===== config.mk =====
export PLATFORM = asap7
export DESIGN_NAME = selector41_collect
export DESIGN_NICKNAME = d
export VERILOG_FILES = /design/src/rtl/selector41_collect.sv
export SDC_FILE = /design/constraint.sdc
export NUM_CORES = 1
export LEC_CHECK = 0
export ABC_AREA = 1
export BUFFER_PORTS_ARGS = -buffer_cell BUFx4_ASAP7_75t_R
export CAP_MARGIN = 20
export CORE_ASPECT_RATIO = 0.9
export CORE_MARGIN = 1.5
export CORE_UTILIZATION = 51
export CORNER = BC
export CTS_CLUSTER_DIAMETER = 10
export CTS_CLUSTER_SIZE = 25
export DETAILED_ROUTE_END_ITERATION = 8
export GPL_ROUTABILITY_DRIVEN = 0
export MAX_ROUTING_LAYER = M5
export PLACE_DENSITY = 0.8
export SLEW_MARGIN = 0
export SYNTH_ARGS = -nofsm -noshare
export SYNTH_HDL_FRONTEND = slang
export SYNTH_SLANG_ARGS = --single-unit

===== constraint.sdc =====
# times in ps, capacitances in fF
create_clock -name iClk -period 280 [get_ports iClk]
set_input_delay 28 -clock iClk [delete_from_list [all_inputs] [get_ports iClk]]
set_output_delay 28 -clock iClk [all_outputs]
set_load 0.5 [all_outputs]

===== src/rtl/selector41_collect.sv =====
// Four-lane collector: round-robin merges iZ0..iZ3 onto one registered output
// word tagged with its source lane on {oS1,oS0}.
module selector41_collect #(
    parameter int DW = 8
) (
    input  logic          iClk,
    input  logic          iRst,
    input  logic [DW-1:0] iZ0,
    input  logic [DW-1:0] iZ1,
    input  logic [DW-1:0] iZ2,
    input  logic [DW-1:0] iZ3,
    input  logic [3:0]    iV,
    output logic [3:0]    oAck,
    output logic [DW-1:0] oC,
    output logic          oS1,
    output logic          oS0,
    output logic          oValid,
    input  logic          iReady
);

    // Handshake: a lane word moves when iV[k] && oAck[k] at an edge; an output
    // word moves downstream when oValid && iReady at an edge. A held word
    // (oValid && !iReady) keeps every output stable and acknowledges nothing.
    typedef enum logic {EMPTY = 1'b0, FULL = 1'b1} state_t;

    state_t        state;
    logic [1:0]    ptr;
    logic [1:0]    sel;
    logic [1:0]    cand;
    logic          found;
    logic          anyV;
    logic          free;
    logic          load;
    logic [DW-1:0] selData;

    assign oValid = (state == FULL);
    assign anyV   = |iV;
    assign free   = !oValid || iReady;
    assign load   = free && anyV && !iRst;

    // Scan lanes starting at ptr so the lane after the last winner goes first.
    always_comb begin
        sel   = 2'd0;
        cand  = 2'd0;
        found = 1'b0;
        for (int i = 0; i < 4; i++) begin
            cand = ptr + 2'(i);
            if (!found && iV[cand]) begin
                sel   = cand;
                found = 1'b1;
            end
        end
    end

    always_comb begin
        selData = iZ0;
        case (sel)
            2'd0: selData = iZ0;
            2'd1: selData = iZ1;
            2'd2: selData = iZ2;
            2'd3: selData = iZ3;
            default: selData = iZ0;
        endcase
    end

    assign oAck = load ? (4'b0001 << sel) : 4'b0000;

    always_ff @(posedge iClk) begin
        if (iRst) begin
            state      <= EMPTY;
            oC         <= '0;
            {oS1, oS0} <= 2'b00;
            ptr        <= 2'd0;
        end else begin
            case (state)
                EMPTY: begin
                    if (load) begin
                        state      <= FULL;
                        oC         <= selData;
                        {oS1, oS0} <= sel;
                        ptr        <= sel + 2'd1;
                    end
                end
                FULL: begin
                    if (load) begin
                        oC         <= selData;
                        {oS1, oS0} <= sel;
                        ptr        <= sel + 2'd1;
                    end else if (iReady) begin
                        state <= EMPTY;
                    end
                end
                default: state <= EMPTY;
            endcase
        end
    end

endmodule


# Yosys cells after proc, flatten, opt, wreduce, memory -nomap -nowiden

Cells that the tools add are included.

Output and inout bits: 15
Word-level logic and storage cells: 56
Bits of input ports: 39
Bits in registers: 13

Add/sub/neg operators: 4
Bitwise gates (word level): 1
Multiplexer cells: 25
Shift-type cells: 1
Reduce and logical (&&, ||, !) cells: 13
Eq/ne operators: 3
Magnitude comparators: 4

Operator list:

| kind                                                       | count |
|---|---|
| case mux 8 bit (4 select lines)                            | 1 |
| less-than comparator 2 x 3 -> 1 bit, second input constant | 4 |
| 2-to-1 mux 1 bit                                           | 12 |
| 2-to-1 mux 2 bit                                           | 5 |
| binary-select mux 1 bit (select 2 bit)                     | 4 |
| 2-to-1 mux 8 bit                                           | 1 |
| logical AND 1 bit                                          | 5 |
| logical NOT 1 bit                                          | 5 |
| adder 2 x 1 -> 2 bit, second input constant                | 2 |
| adder 2 bit, second input constant                         | 2 |
| equality test 2 bit, second input constant                 | 2 |
| 2-to-1 mux 4 bit                                           | 1 |
| OR reduction 4 bit                                         | 1 |
| << shifter 1 x 2 -> 4 bit, first input constant            | 1 |
| equality test 2 x 1 -> 1 bit, second input constant        | 1 |
| logical NOT 2 bit                                          | 1 |
| case mux 1 bit (2 select lines)                            | 1 |
| logical OR 1 bit                                           | 1 |
| NOT 1 bit                                                  | 1 |

# Logic depth before layout (Yosys ltp)

Gate-level depths: netlist (run 1).

Depth in word-level cells: 15
Mapped depth: 15
Mapped depth without buffers: 13

# Least setup slack after synthesis (run 1)

Ideal clock, no wire load.

Path kind: reg2out
Start: register ptr[0]
End: output oAck[2]
Buffers on the path: 3
Cell stages (with the launch flop): 12
Arrival time: 219.5 ps
Required time: 252.0 ps
Path slack: 32.5 ps
Path through: DFFHQNx1 -> BUFx6f -> BUFx12f -> XOR2x1 -> OAI21x1 -> NAND2x2 -> NOR2x2 -> NAND3x2 -> NAND2x2 -> BUFx6f -> NAND2x1 -> NOR2x1

Cells in the longest elaborated chain, start to end: 14
Elaborated cells between the ends (all ways): 26
Those cells by class: 3 x add/sub; 1 x shift; 16 x mux; 6 x reduce/logical

RTL lines:

| item                                                          | line | source |
|---|---|---|
| from (decl)                                                   | 27   | `logic [1:0] ptr;` |
| from (signal assigned)                                        | 81   | `ptr <= sel + 2'd1;` |
| from (signal assigned)                                        | 88   | `ptr <= sel + 2'd1;` |
| branches (longest 11 deep; another with adder 2 x 1 -> 2 bit) | n/a  |  |
| 2-to-1 mux 2 bit (*)                                          | 48   | `if (!found && iV[cand]) begin` |
| << shifter 1 x 2 -> 4 bit (*)                                 | 66   | `assign oAck = load ? (4'b0001 << sel) : 4'b0000;` |
| 2-to-1 mux 4 bit (*)                                          | 66   |  |
| to (decl)                                                     | 13   | `output logic [3:0] oAck,` |

Every way passes the cells marked *. The select of a mux whose other input is x is not followed.

# Final worst setup path (run 1)

Same ends and word-level chain as after synthesis.

==> flow_metrics.env, run 1 <==
export IMPL_synth_flop_cell="DFFHQNx1"
export IMPL_initial_core_util_pct=53.9
export IMPL_diodes=0
export IMPL_worstHoldStart="iRst"
export IMPL_die_w_um=9.94
export IMPL_wire_per_inst_um=1.59
export IMPL_synth_adder_area_share_pct=0
export IMPL_synth_area_per_cell_um2=0.116
export IMPL_htree_levels=1
export IMPL_dr_wl_m4_um=38
export IMPL_drv_cap=0
export IMPL_m2Wirelength_um=197
export IMPL_antenna_left=0
export IMPL_grt_max_degree=13
export IMPL_crit_required_ps=252
export IMPL_path_class="flop to output port"
export IMPL_yosys_area_top_type="DFFHQNx1"
export IMPL_period_minus_slack_ps=276
export IMPL_dp_hpwl_um=395
export IMPL_rows=22
export IMPL_cts_tree="built"
export IMPL_synth_simple_area_share_pct=45.2
export IMPL_grt_usage_pct=7.95
export IMPL_port_buffers=53
export IMPL_r2r_setup_slack_ps=22
export IMPL_path_cells="BUFx3 > XOR2x1 > OAI21x1 > NAND2x2 > NOR2x2 > NAND3x2 > NAND2x2 > NAND2x2 > NOR2x1 > BUFx4f"
export IMPL_drt_total_wl_um=490
export IMPL_synth_compound_area_share_pct=24.3
export IMPL_vias=1840
export IMPL_drt_first_iter_violations=18
export IMPL_status="finished, final reports clean"
export IMPL_overflow=0
export IMPL_core_region_area_um2=41.1
export IMPL_synth_async_reset_ratio_pct=0
export IMPL_m3WireLength_um=226
export IMPL_fmaxAchievable_mhz=3630
export IMPL_r2r_start="ptr[0]"
export IMPL_clock_path_buffers=2
export IMPL_slew_violations=0
export IMPL_drcViolationCount=0
export IMPL_finalHoldViolCount=0
export IMPL_slew_headroom_pct=76.6
export IMPL_critPathMaxFanout=5
export IMPL_first_pass_iters=3
export IMPL_synth_xor_area_share_pct=1.52
export IMPL_drive_gt1_share_pct=44.5
export IMPL_synth_cells=190
export IMPL_whs_path_depth=2
export IMPL_synth_nets=229
export IMPL_worstPathArrival_ps=248
export IMPL_crit_slowest_cell="DFFHQNx1"
export IMPL_cts_buffers=3
export IMPL_die_h_um=9.25
export IMPL_die_area_um2=92.0
export IMPL_ctsHoldBuffers=0
export IMPL_rsz0062_at_grt="yes"
export IMPL_seq_area_frac_synth_pct=17.1
export IMPL_fin_cells=309
export IMPL_synth_seq_cells=13
export IMPL_synthTopCellsByArea="DFFHQNx1 17%, NAND3x1 13%, AOI21x1 12%, NOR2x1 10%, NAND2x1 8.7%"
export IMPL_synth_warnings=1
export IMPL_root_buffer="BUFx2"
export IMPL_worst_path_most_repeated_cell="NAND2x2"
export IMPL_final_area_um2=30.8
export IMPL_cpPeakStageDelay_ps=43
export IMPL_post_route_period_util_pct=98.5
export IMPL_netlist_area_um2=22.1
export IMPL_viasPerCell=5.95
export IMPL_synth_comb_area_leader="simple AND/OR/NAND/NOR gates"
export IMPL_ff2ff_path_depth=14
export IMPL_final_nets=305
export IMPL_post_dp_cell_area_um2=28.3
export IMPL_placed_cells=286
export IMPL_clkTransAtPathRegs_ps=17
export IMPL_clock_sinks=13
export IMPL_num_io_pins=54
export IMPL_yosysUniqueCellTypes=25
export IMPL_fin_util_pct=75.1
export IMPL_fin_skew_ps=1.08
export IMPL_yosys_cell_count_top_type="NOR2x1"
export IMPL_areaGrowthSynthToFinish_pct=39.3
export IMPL_grt_pass1_vias=1724
export IMPL_yosysTopAreaCellShare_pct=17.1
export IMPL_crit_path_end_kind="output port"
export IMPL_grt_first_pass_wirelength_um=751
export IMPL_insertion_delay_ps=30
export IMPL_hold_end="oS1"
export IMPL_vdd_drop_max_uv=6740
export IMPL_pwr_density_cell_nw_per_um2=22600
export IMPL_setup_viol=0
export IMPL_ys_top_cells_by_count="26 x NOR2x1, 24 x INVx1, 23 x AOI21x1, 22 x NAND2x1, 18 x NAND3x1"
export IMPL_hold_path_class="primary input to flop"
export IMPL_start_kind="flop"
export IMPL_worst_pin_slew_ps=74.8
export IMPL_cellLeakagePower_uw=0.0196
export IMPL_r2r_end="oC[1]"
cells by family (layout without fill, tap and decap cells):
| family | after synthesis | in the layout |
|---|---|---|
| buffers and inverters | 37 | 112 |
| and+or+nand+nor | 90 | 90 |
| AOI/OAI and AO/OA | 48 | 48 |
| xor gates and xnor gates | 2 | 2 |
| DFF | 13 | 13 |
sequential cells by signal (all words and copies together), names as in the netlist:
name / count
oC: 8
oValid: 1
ptr: 2
oS0: 1
oS1: 1
final cells by class:
class	count	area (µm²)
flip-flops and latches	13	3.79
clock buffers	4	0.292
multi-input cells	140	16.0
fillers	208	10.2
well taps	44	1.28
inverters	27	1.30
repair buffers	81	8.21
critical path: cells and delay by family, from the launching register on:
kind | cells | cell delay, ps
AO/OA/AOI/OAI | 1 | 19
buffers and inverters | 2 | 35
XOR/XNOR | 1 | 24
AND/OR/NAND/NOR | 6 | 93
flip-flops | 1 | 43
what timing repair did:
item                                    4_1_cts  5_1_grt
endpoints found under the setup margin        4        4
gates cloned                                  0        1
setup buffers                                 2       16
resized for setup                             5       11
pin swaps                                     0       16
how the worst max path moves through the flow:
stage           start  endpoint  depth (start not counted)
3_5_place_dp   ptr[0]     oC[1]                         14
3_3_place_gp   ptr[0]     oC[1]                         14
6_report       ptr[0]   oAck[2]                         10
5_1_grt        ptr[0]   oAck[3]                         10
4_1_cts        ptr[0]   oAck[1]                         12
2_1_floorplan  ptr[0]   oAck[2]                         11
report_power, final:
part	leakage, µW	switching [µW]	internal (µW)
clock network	0.000174	23.6	19.0
logic	0.0174	301	244
registers	0.00204	10.7	97.3
total	0.0196	335	360
metrics by stage:
step	hold slack [ps]	total power [µW]	setup TNS [ps]	worst slack, ps
floorplan	32.5	507	0	32.5
global placement	47.5	576	0	17.7
detailed placement	47.6	578	0	14.5
CTS	13.3	629	-0.0491	-0.0491
global route	14.0	721	-11.5	-5.34
finish	13.7	696	0	4.18
metal layers:
| layer | share of wire [%] | GRT usage (%) | vias to the layer above |
|---|---|---|---|
| M1 | - | - | 758 |
| M2 | 40 | 14.5 | 950 |
| M3 | 46 | 11.0 | 102 |
| M4 | 7.8 | 1.58 | 30 |
| M5 | 5.7 | 2.76 | 0 |
| M6 | 0 | - | 0 |
| M7 | 0 | - | - |
cell usage in the layout, fill, tap and decap left out, drive strengths merged:
cell and count:
BUF 85, NOR2 29, NAND2 28, INV 27
AOI21 23, NAND3 19, DFFHQN 13, OAI21 12
OA21 11, AND3 9, AND2 3, AO21 2
XOR2 1, XNOR2 1, OR4 1, NOR3 1
Power figures use the tool's default switching activity.
==> inputs of run 2 (changes only) <==
--- a/config.mk
+++ b/config.mk
@@ -10,14 +10,14 @@
 export CAP_MARGIN = 20
 export CORE_ASPECT_RATIO = 0.9
 export CORE_MARGIN = 1.5
-export CORE_UTILIZATION = 51
+export CORE_UTILIZATION = 53
 export CORNER = BC
 export CTS_CLUSTER_DIAMETER = 10
 export CTS_CLUSTER_SIZE = 25
 export DETAILED_ROUTE_END_ITERATION = 8
 export GPL_ROUTABILITY_DRIVEN = 0
 export MAX_ROUTING_LAYER = M5
-export PLACE_DENSITY = 0.8
+export PLACE_DENSITY_LB_ADDON = 0.05
 export SLEW_MARGIN = 0
 export SYNTH_ARGS = -nofsm -noshare
 export SYNTH_HDL_FRONTEND = slang
==> run 2 against run 1 <==
  * Setup slack gained 1.8 ps
  * Via count is 3.5% lower
  * First-iteration DRC count shrank 5.6%
  * Register-to-register slack lost 14 ps
  * Clock power about the same
  * Sequential cell count unchanged
  * Worst hold slack got worse by 1.1 ps
  * Total power decreased by 2.5%
  * Combinational power fell by 3%
  * Largest power group unchanged
  * Highest routed layer unchanged
==> flow_metrics.env, run 2 (synthesized netlist as in run 1, its figures left out) <==
export IMPL_status="finished, final reports clean"
export IMPL_top_layer="M5"
export IMPL_drcViolationCount=0
export IMPL_crit_family="simple AND/OR/NAND/NOR gates"
export IMPL_viasPerCell=5.84
export IMPL_htree_levels=1
export IMPL_overflow=0
export IMPL_hold_path_class="primary input to flop"
export IMPL_pwr_density_cell_nw_per_um2=22500
export IMPL_first_pass_iters=2
export IMPL_fillCellCount=235
export IMPL_grt_max_degree=13
export IMPL_root_buffer="BUFx2"
export IMPL_vdd_drop_max_uv=6450
export IMPL_vias=1776
export IMPL_wire_per_inst_um=1.67
export IMPL_fmaxAchievable_mhz=3650
export IMPL_r2r_start="ptr[0]"
export IMPL_cpPeakStageDelay_ps=48
export IMPL_rows=22
export IMPL_largest_register="oC"
export IMPL_die_h_um=9.13
export IMPL_crit_path_end_kind="output port"
export IMPL_setup_viol=0
export IMPL_cts_buffers=3
export IMPL_drive_gt1_share_pct=42.7
export IMPL_start_kind="flop"
export IMPL_cellLeakagePower_uw=0.0189
export IMPL_top_regs="oC (8), ptr (2)"
export IMPL_cts_tree="built"
export IMPL_layout_commonest_cell="BUFx4"
export IMPL_initial_core_util_pct=55.2
export IMPL_diodes=0
export IMPL_num_io_pins=54
export IMPL_largest_reg_flops=8
export IMPL_fin_util_pct=75.1
export IMPL_dp_hpwl_um=416
export IMPL_slew_headroom_pct=76.8
export IMPL_clkTransAtPathRegs_ps=18
export IMPL_finalPower_uw=678
export IMPL_worstPathArrival_ps=246
export IMPL_drt_first_iter_violations=17
export IMPL_final_nets=300
export IMPL_crit_required_ps=252
export IMPL_layout_common_cells="49 x BUFx4, 26 x NOR2x1, 23 x INVx1, 23 x AOI21x1, 20 x NAND2x1"
export IMPL_crit_slowest_cell="DFFHQNx1"
export IMPL_m3WireLength_um=227
export IMPL_drv_cap=0
export IMPL_post_route_period_util_pct=97.9
export IMPL_areaGrowthSynthToFinish_pct=36.0
export IMPL_port_buffers=53
export IMPL_grt_pass1_vias=1778
export IMPL_worst_pin_slew_ps=74.3
export IMPL_ff2ff_path_depth=13
export IMPL_fin_skew_ps=1.84
export IMPL_whs_path_depth=2
export IMPL_clock_sinks=13
export IMPL_finalHoldViolCount=0
export IMPL_clock_path_buffers=2
export IMPL_critPathMaxFanout=6
export IMPL_crit_start="ptr[0]"
export IMPL_cp_depth=10
export IMPL_rsz0062_at_grt="yes"
export IMPL_die_w_um=9.81
export IMPL_path_cells="BUFx6f > XOR2x1 > OAI21x1 > NAND2x2 > NOR2x2 > NAND3x2 > NAND2x2 > NAND2x2 > NOR2x1 > BUFx4f"
export IMPL_slew_violations=0
export IMPL_worstHoldStart="iRst"
export IMPL_antenna_left=0
export IMPL_grt_usage_pct=9.05
export IMPL_path_class="flop to output port"
export IMPL_crit_buf_inv=2
export IMPL_grt_first_pass_wirelength_um=825
export IMPL_core_region_area_um2=40.1
export IMPL_insertion_delay_ps=31
export IMPL_worst_path_most_repeated_cell="NAND2x2"
export IMPL_die_area_um2=89.6
export IMPL_dr_wl_m4_um=34
export IMPL_drt_total_wl_um=509
export IMPL_m2Wirelength_um=213
export IMPL_period_minus_slack_ps=274
-- run 2: changes by cell type in the layout (fill, tap and decap cells not counted) --
| cell | delta |
|---|---|
| NAND2x2 | -1 |
| INVx4 | -1 |
| NOR2x2 | -1 |
| BUFx3 | -4 |
| INVx2 | +1 |
| BUFx2 | +1 |
| BUFx6f | -2 |
| NAND2x1 | +1 |
| NOR2x1 | +1 |
-- run 2: final timing paths --
path | end | slack, ps
worst min-delay path | oS0 | 13
worst max register to register | oC[7] | 8
worst max-delay path | oAck[2] | 6
worst min register to register | oC[4] | 49
-- run 2: final cells by class --
type	instances	area, µm²	area share (%)
Sequential cell	13	3.79	12.6
Timing Repair Buffer	76	7.64	25.4
Inverter	27	1.27	4.21
Multi-Input combinational cell	140	15.8	52.6
Tap cell	44	1.28	4.26
Clock buffer	4	0.292	0.969
-- run 2: per-stage QoR --
| stage | cells | instance area [µm²] | setup TNS, ps | worst slack (ps) | hold WS [ps] |
|---|---|---|---|---|---|
| floorplan | 190 | 22.1 | 0 | 32.5 | 32.5 |
| detailed placement | 284 | 28.2 | 0 | 9.99 | 47.4 |
| CTS | 297 | 29.4 | 0 | 0.856 | 11.8 |
| finish | 304 | 30.1 | 0 | 5.94 | 12.6 |
| global route | 304 | 30.1 | -12.6 | -3.54 | 12.4 |
| global placement | 284 | 28.2 | 0 | 14.6 | 47.0 |
-- run 2: power by group --
part	switching [µW]	internal, µW	total [µW]
Clock	23.9	19.0	42.9
Combinational	299	228	527
Sequential	10.9	97.3	108
-- run 2: worst register-to-register path: stages, from the launching register on --
cell      delay, ps
DFFHQNx1         48
BUFx6f           20
XNOR2x2          33
NAND2x1          16
NAND2x2          12
BUFx3            16
OAI21x1           9
OAI21x1          11
NAND2x2          16
BUFx3            22
BUFx6f           19
AND3x1           21
NOR2x1           11
AOI21x1          10
-- run 2: layer usage --
metal  vias to the layer above  track usage (%)
M1                         749                -
M3                          92             12.3
M6                           0                -
M4                          28             1.29
M2                         907             16.5
M7                           -                -
M5                           0             3.99
-- run 2: timing repair --
item	CTS	global route
endpoints found under the setup margin	4	6
setup buffers	9	6
gates cloned	0	1
pin swaps	4	5
hold buffers	0	0
gates resized for setup	2	6
==> inputs of run 3 (changes only) <==
--- a/config.mk
+++ b/config.mk
@@ -10,7 +10,7 @@
 export CAP_MARGIN = 20
 export CORE_ASPECT_RATIO = 0.9
 export CORE_MARGIN = 1.5
-export CORE_UTILIZATION = 53
+export CORE_UTILIZATION = 57
 export CORNER = BC
 export CTS_CLUSTER_DIAMETER = 10
 export CTS_CLUSTER_SIZE = 25
==> constraint.sdc (replaced) <==
# times in ps, capacitances in fF
create_clock -name iClk -period 320 [get_ports iClk]
set_input_delay 32 -clock iClk [delete_from_list [all_inputs] [get_ports iClk]]
set_output_delay 32 -clock iClk [all_outputs]
set_load 0.5 [all_outputs]
==> run 3 against run 2 <==
  * Combinational power is 25% lower
  * Final area is 5.8% lower
  * Global-route usage increased by 0.36 points
  * Via count down 1.4%
  * Sequential cell count is the same
  * First-iteration DRC count is 53% lower
  * Sequential power down 10%
  * Non-clock buffer count decreased by 16
  * Clock power fell by 12%
  * Setup slack better by 5.9 ps
  * Largest cell class unchanged
  * Highest routed layer unchanged
==> flow_metrics.env, run 3 (synthesized netlist as in run 1, its figures left out) <==
export IMPL_status="finished, final reports clean"
export IMPL_die_h_um=8.91
export IMPL_p_sw_uw=274
export IMPL_worst_pin_slew_ps=73.3
export IMPL_fin_skew_ps=1.70
export IMPL_initial_core_util_pct=59.7
export IMPL_crit_buf_inv=2
export IMPL_drcViolationCount=0
export IMPL_areaGrowthSynthToFinish_pct=28.2
export IMPL_viasPerCell=6.12
export IMPL_root_buffer="BUFx2"
export IMPL_p_sw_share_pct=51.9
export IMPL_cpPeakStageDelay_ps=50
export IMPL_m3WireLength_um=226
export IMPL_cellLeakagePower_uw=0.0174
export IMPL_diodes=0
export IMPL_largest_register="oC"
export IMPL_placed_cells=280
export IMPL_die_area_um2=85.3
export IMPL_period_minus_slack_ps=308
export IMPL_drt_first_iter_violations=8
export IMPL_worstPathArrival_ps=276
export IMPL_rows=21
export IMPL_layout_commonest_cell="BUFx4"
export IMPL_power_frac_comb_pct=74.5
export IMPL_worst_path_most_repeated_cell="NAND2x2"
export IMPL_die_w_um=9.57
export IMPL_drive_gt1_share_pct=38.5
export IMPL_pwr_density_cell_nw_per_um2=18600
export IMPL_path_cells="BUFx6f > XOR2x1 > OAI21x1 > NAND2x2 > NOR2x2 > NAND3x1 > NAND2x2 > NAND2x1 > NOR2x1 > BUFx4"
export IMPL_setup_viol=0
export IMPL_drt_total_wl_um=482
export IMPL_grt_pass1_vias=1730
export IMPL_internal_power_uw=254
export IMPL_cts_tree="built"
export IMPL_finalHoldViolCount=0
export IMPL_core_region_area_um2=37.0
export IMPL_antenna_left=0
export IMPL_grt_max_degree=16
export IMPL_dp_hpwl_um=418
export IMPL_fin_cells=286
export IMPL_cts_buffers=3
export IMPL_drv_cap=0
export IMPL_start_kind="flop"
export IMPL_wire_per_inst_um=1.69
export IMPL_slew_violations=0
export IMPL_layout_common_cells="53 x BUFx4, 26 x NOR2x1, 24 x INVx1"
export IMPL_insertion_delay_ps=31
export IMPL_overflow=0
export IMPL_critPathMaxFanout=15
export IMPL_crit_path_end_kind="output port"
export IMPL_port_buffers=53
export IMPL_num_io_pins=54
export IMPL_tns_ps=0
export IMPL_crit_slowest_cell="DFFHQNx2"
export IMPL_path_class="flop to output port"
export IMPL_post_route_period_util_pct=96.3
export IMPL_dr_wl_m4_um=39
export IMPL_first_pass_iters=2
export IMPL_largest_reg_flops=8
export IMPL_htree_levels=1
export IMPL_m2Wirelength_um=186
export IMPL_slew_headroom_pct=77.1
export IMPL_crit_required_ps=288
export IMPL_grt_first_pass_wirelength_um=791
export IMPL_power_frac_seq_pct=18.3
export IMPL_clkTransAtPathRegs_ps=18
export IMPL_p_clk_share_pct=7.2
export IMPL_top_regs="oC (8), ptr (2)"
export IMPL_fmaxAchievable_mhz=3250
export IMPL_rsz0062_at_grt="no"
export IMPL_vias=1751
export IMPL_grt_usage_pct=9.41
export IMPL_vdd_drop_max_uv=5160
export IMPL_clock_path_buffers=2
export IMPL_hold_slack_ps=16.3
export IMPL_clock_sinks=13
export IMPL_crit_family="simple AND/OR/NAND/NOR gates"
export IMPL_finalPower_uw=528
export IMPL_hold_path_class="primary input to flop"
export IMPL_final_nets=284
==> run 3: per-layer routing <==
metal / GRT usage [%] / vias up / share of wire [%]
M6: - / 0 / 0
M5: 3.59 / 0 / 6.0
M7: - / - / 0
M4: 1.31 / 34 / 8.1
M1: - / 717 / -
M2: 16.8 / 883 / 39
M3: 13.5 / 117 / 47
==> run 3: through the flow <==
stage | setup slack, ps | util (%) | cell area, µm²
after CTS | 9.24 | 76.5 | 28.4
final | 11.9 | 76.6 | 28.4
after detailed placement | 26.9 | 75.1 | 27.8
after global placement | 33.5 | 75.1 | 27.8
after global routing | 1.94 | 76.6 | 28.4
after floorplan | 68.5 | - | 22.1
==> run 3: power groups by stage <==
stage / registers [µW] / logic [µW] / clock network, µW
3_3_place_gp: 100 / 384 / 0
2_1_floorplan: 93.9 / 350 / 0
6_report: 96.8 / 393 / 37.8
5_1_grt: 97.7 / 411 / 39.2
4_1_cts: 96.6 / 395 / 37.3
3_5_place_dp: 101 / 388 / 0
==> run 3: final cells by class <==
cell class / count / area, µm²
Clock buffer: 4 / 0.292
Fill cell: 204 / 8.68
Inverter: 27 / 1.24
Multi-Input combinational cell: 140 / 15.7
Sequential cell: 13 / 3.82
Tap cell: 42 / 1.22
Timing Repair Buffer: 60 / 6.08
==> run 3: worst paths after layout <==
path | start | endpoint | slack, ps | cells past startpoint
worst max-delay path | ptr[0] | oAck[1] | 12 | 10
worst min-delay path | iRst | oS0 | 16 | 2
worst max register to register | ptr[0] | oC[6] | 53 | 11
worst min register to register | oC[2] | oC[2] | 48 | 2
==> run 3: worst reg2reg max path, stage delays in order (launching register included) <==
cell and delay, ps:
DFFHQNx2 50, BUFx3 18, XNOR2x2 33, NAND2x1 18
NAND2x2 13, NOR2x2 15, NAND3x2 12, NAND2x2 22
BUFx3 30, AND3x1 26, NOR2x1 11, AOI21x1 10
==> run 3: what timing repair did <==
action	4_1_cts	5_1_grt
pin swaps	0	0
gates resized for setup	1	1
hold buffers	0	0
endpoints found under the setup margin	4	2
setup buffers	2	0
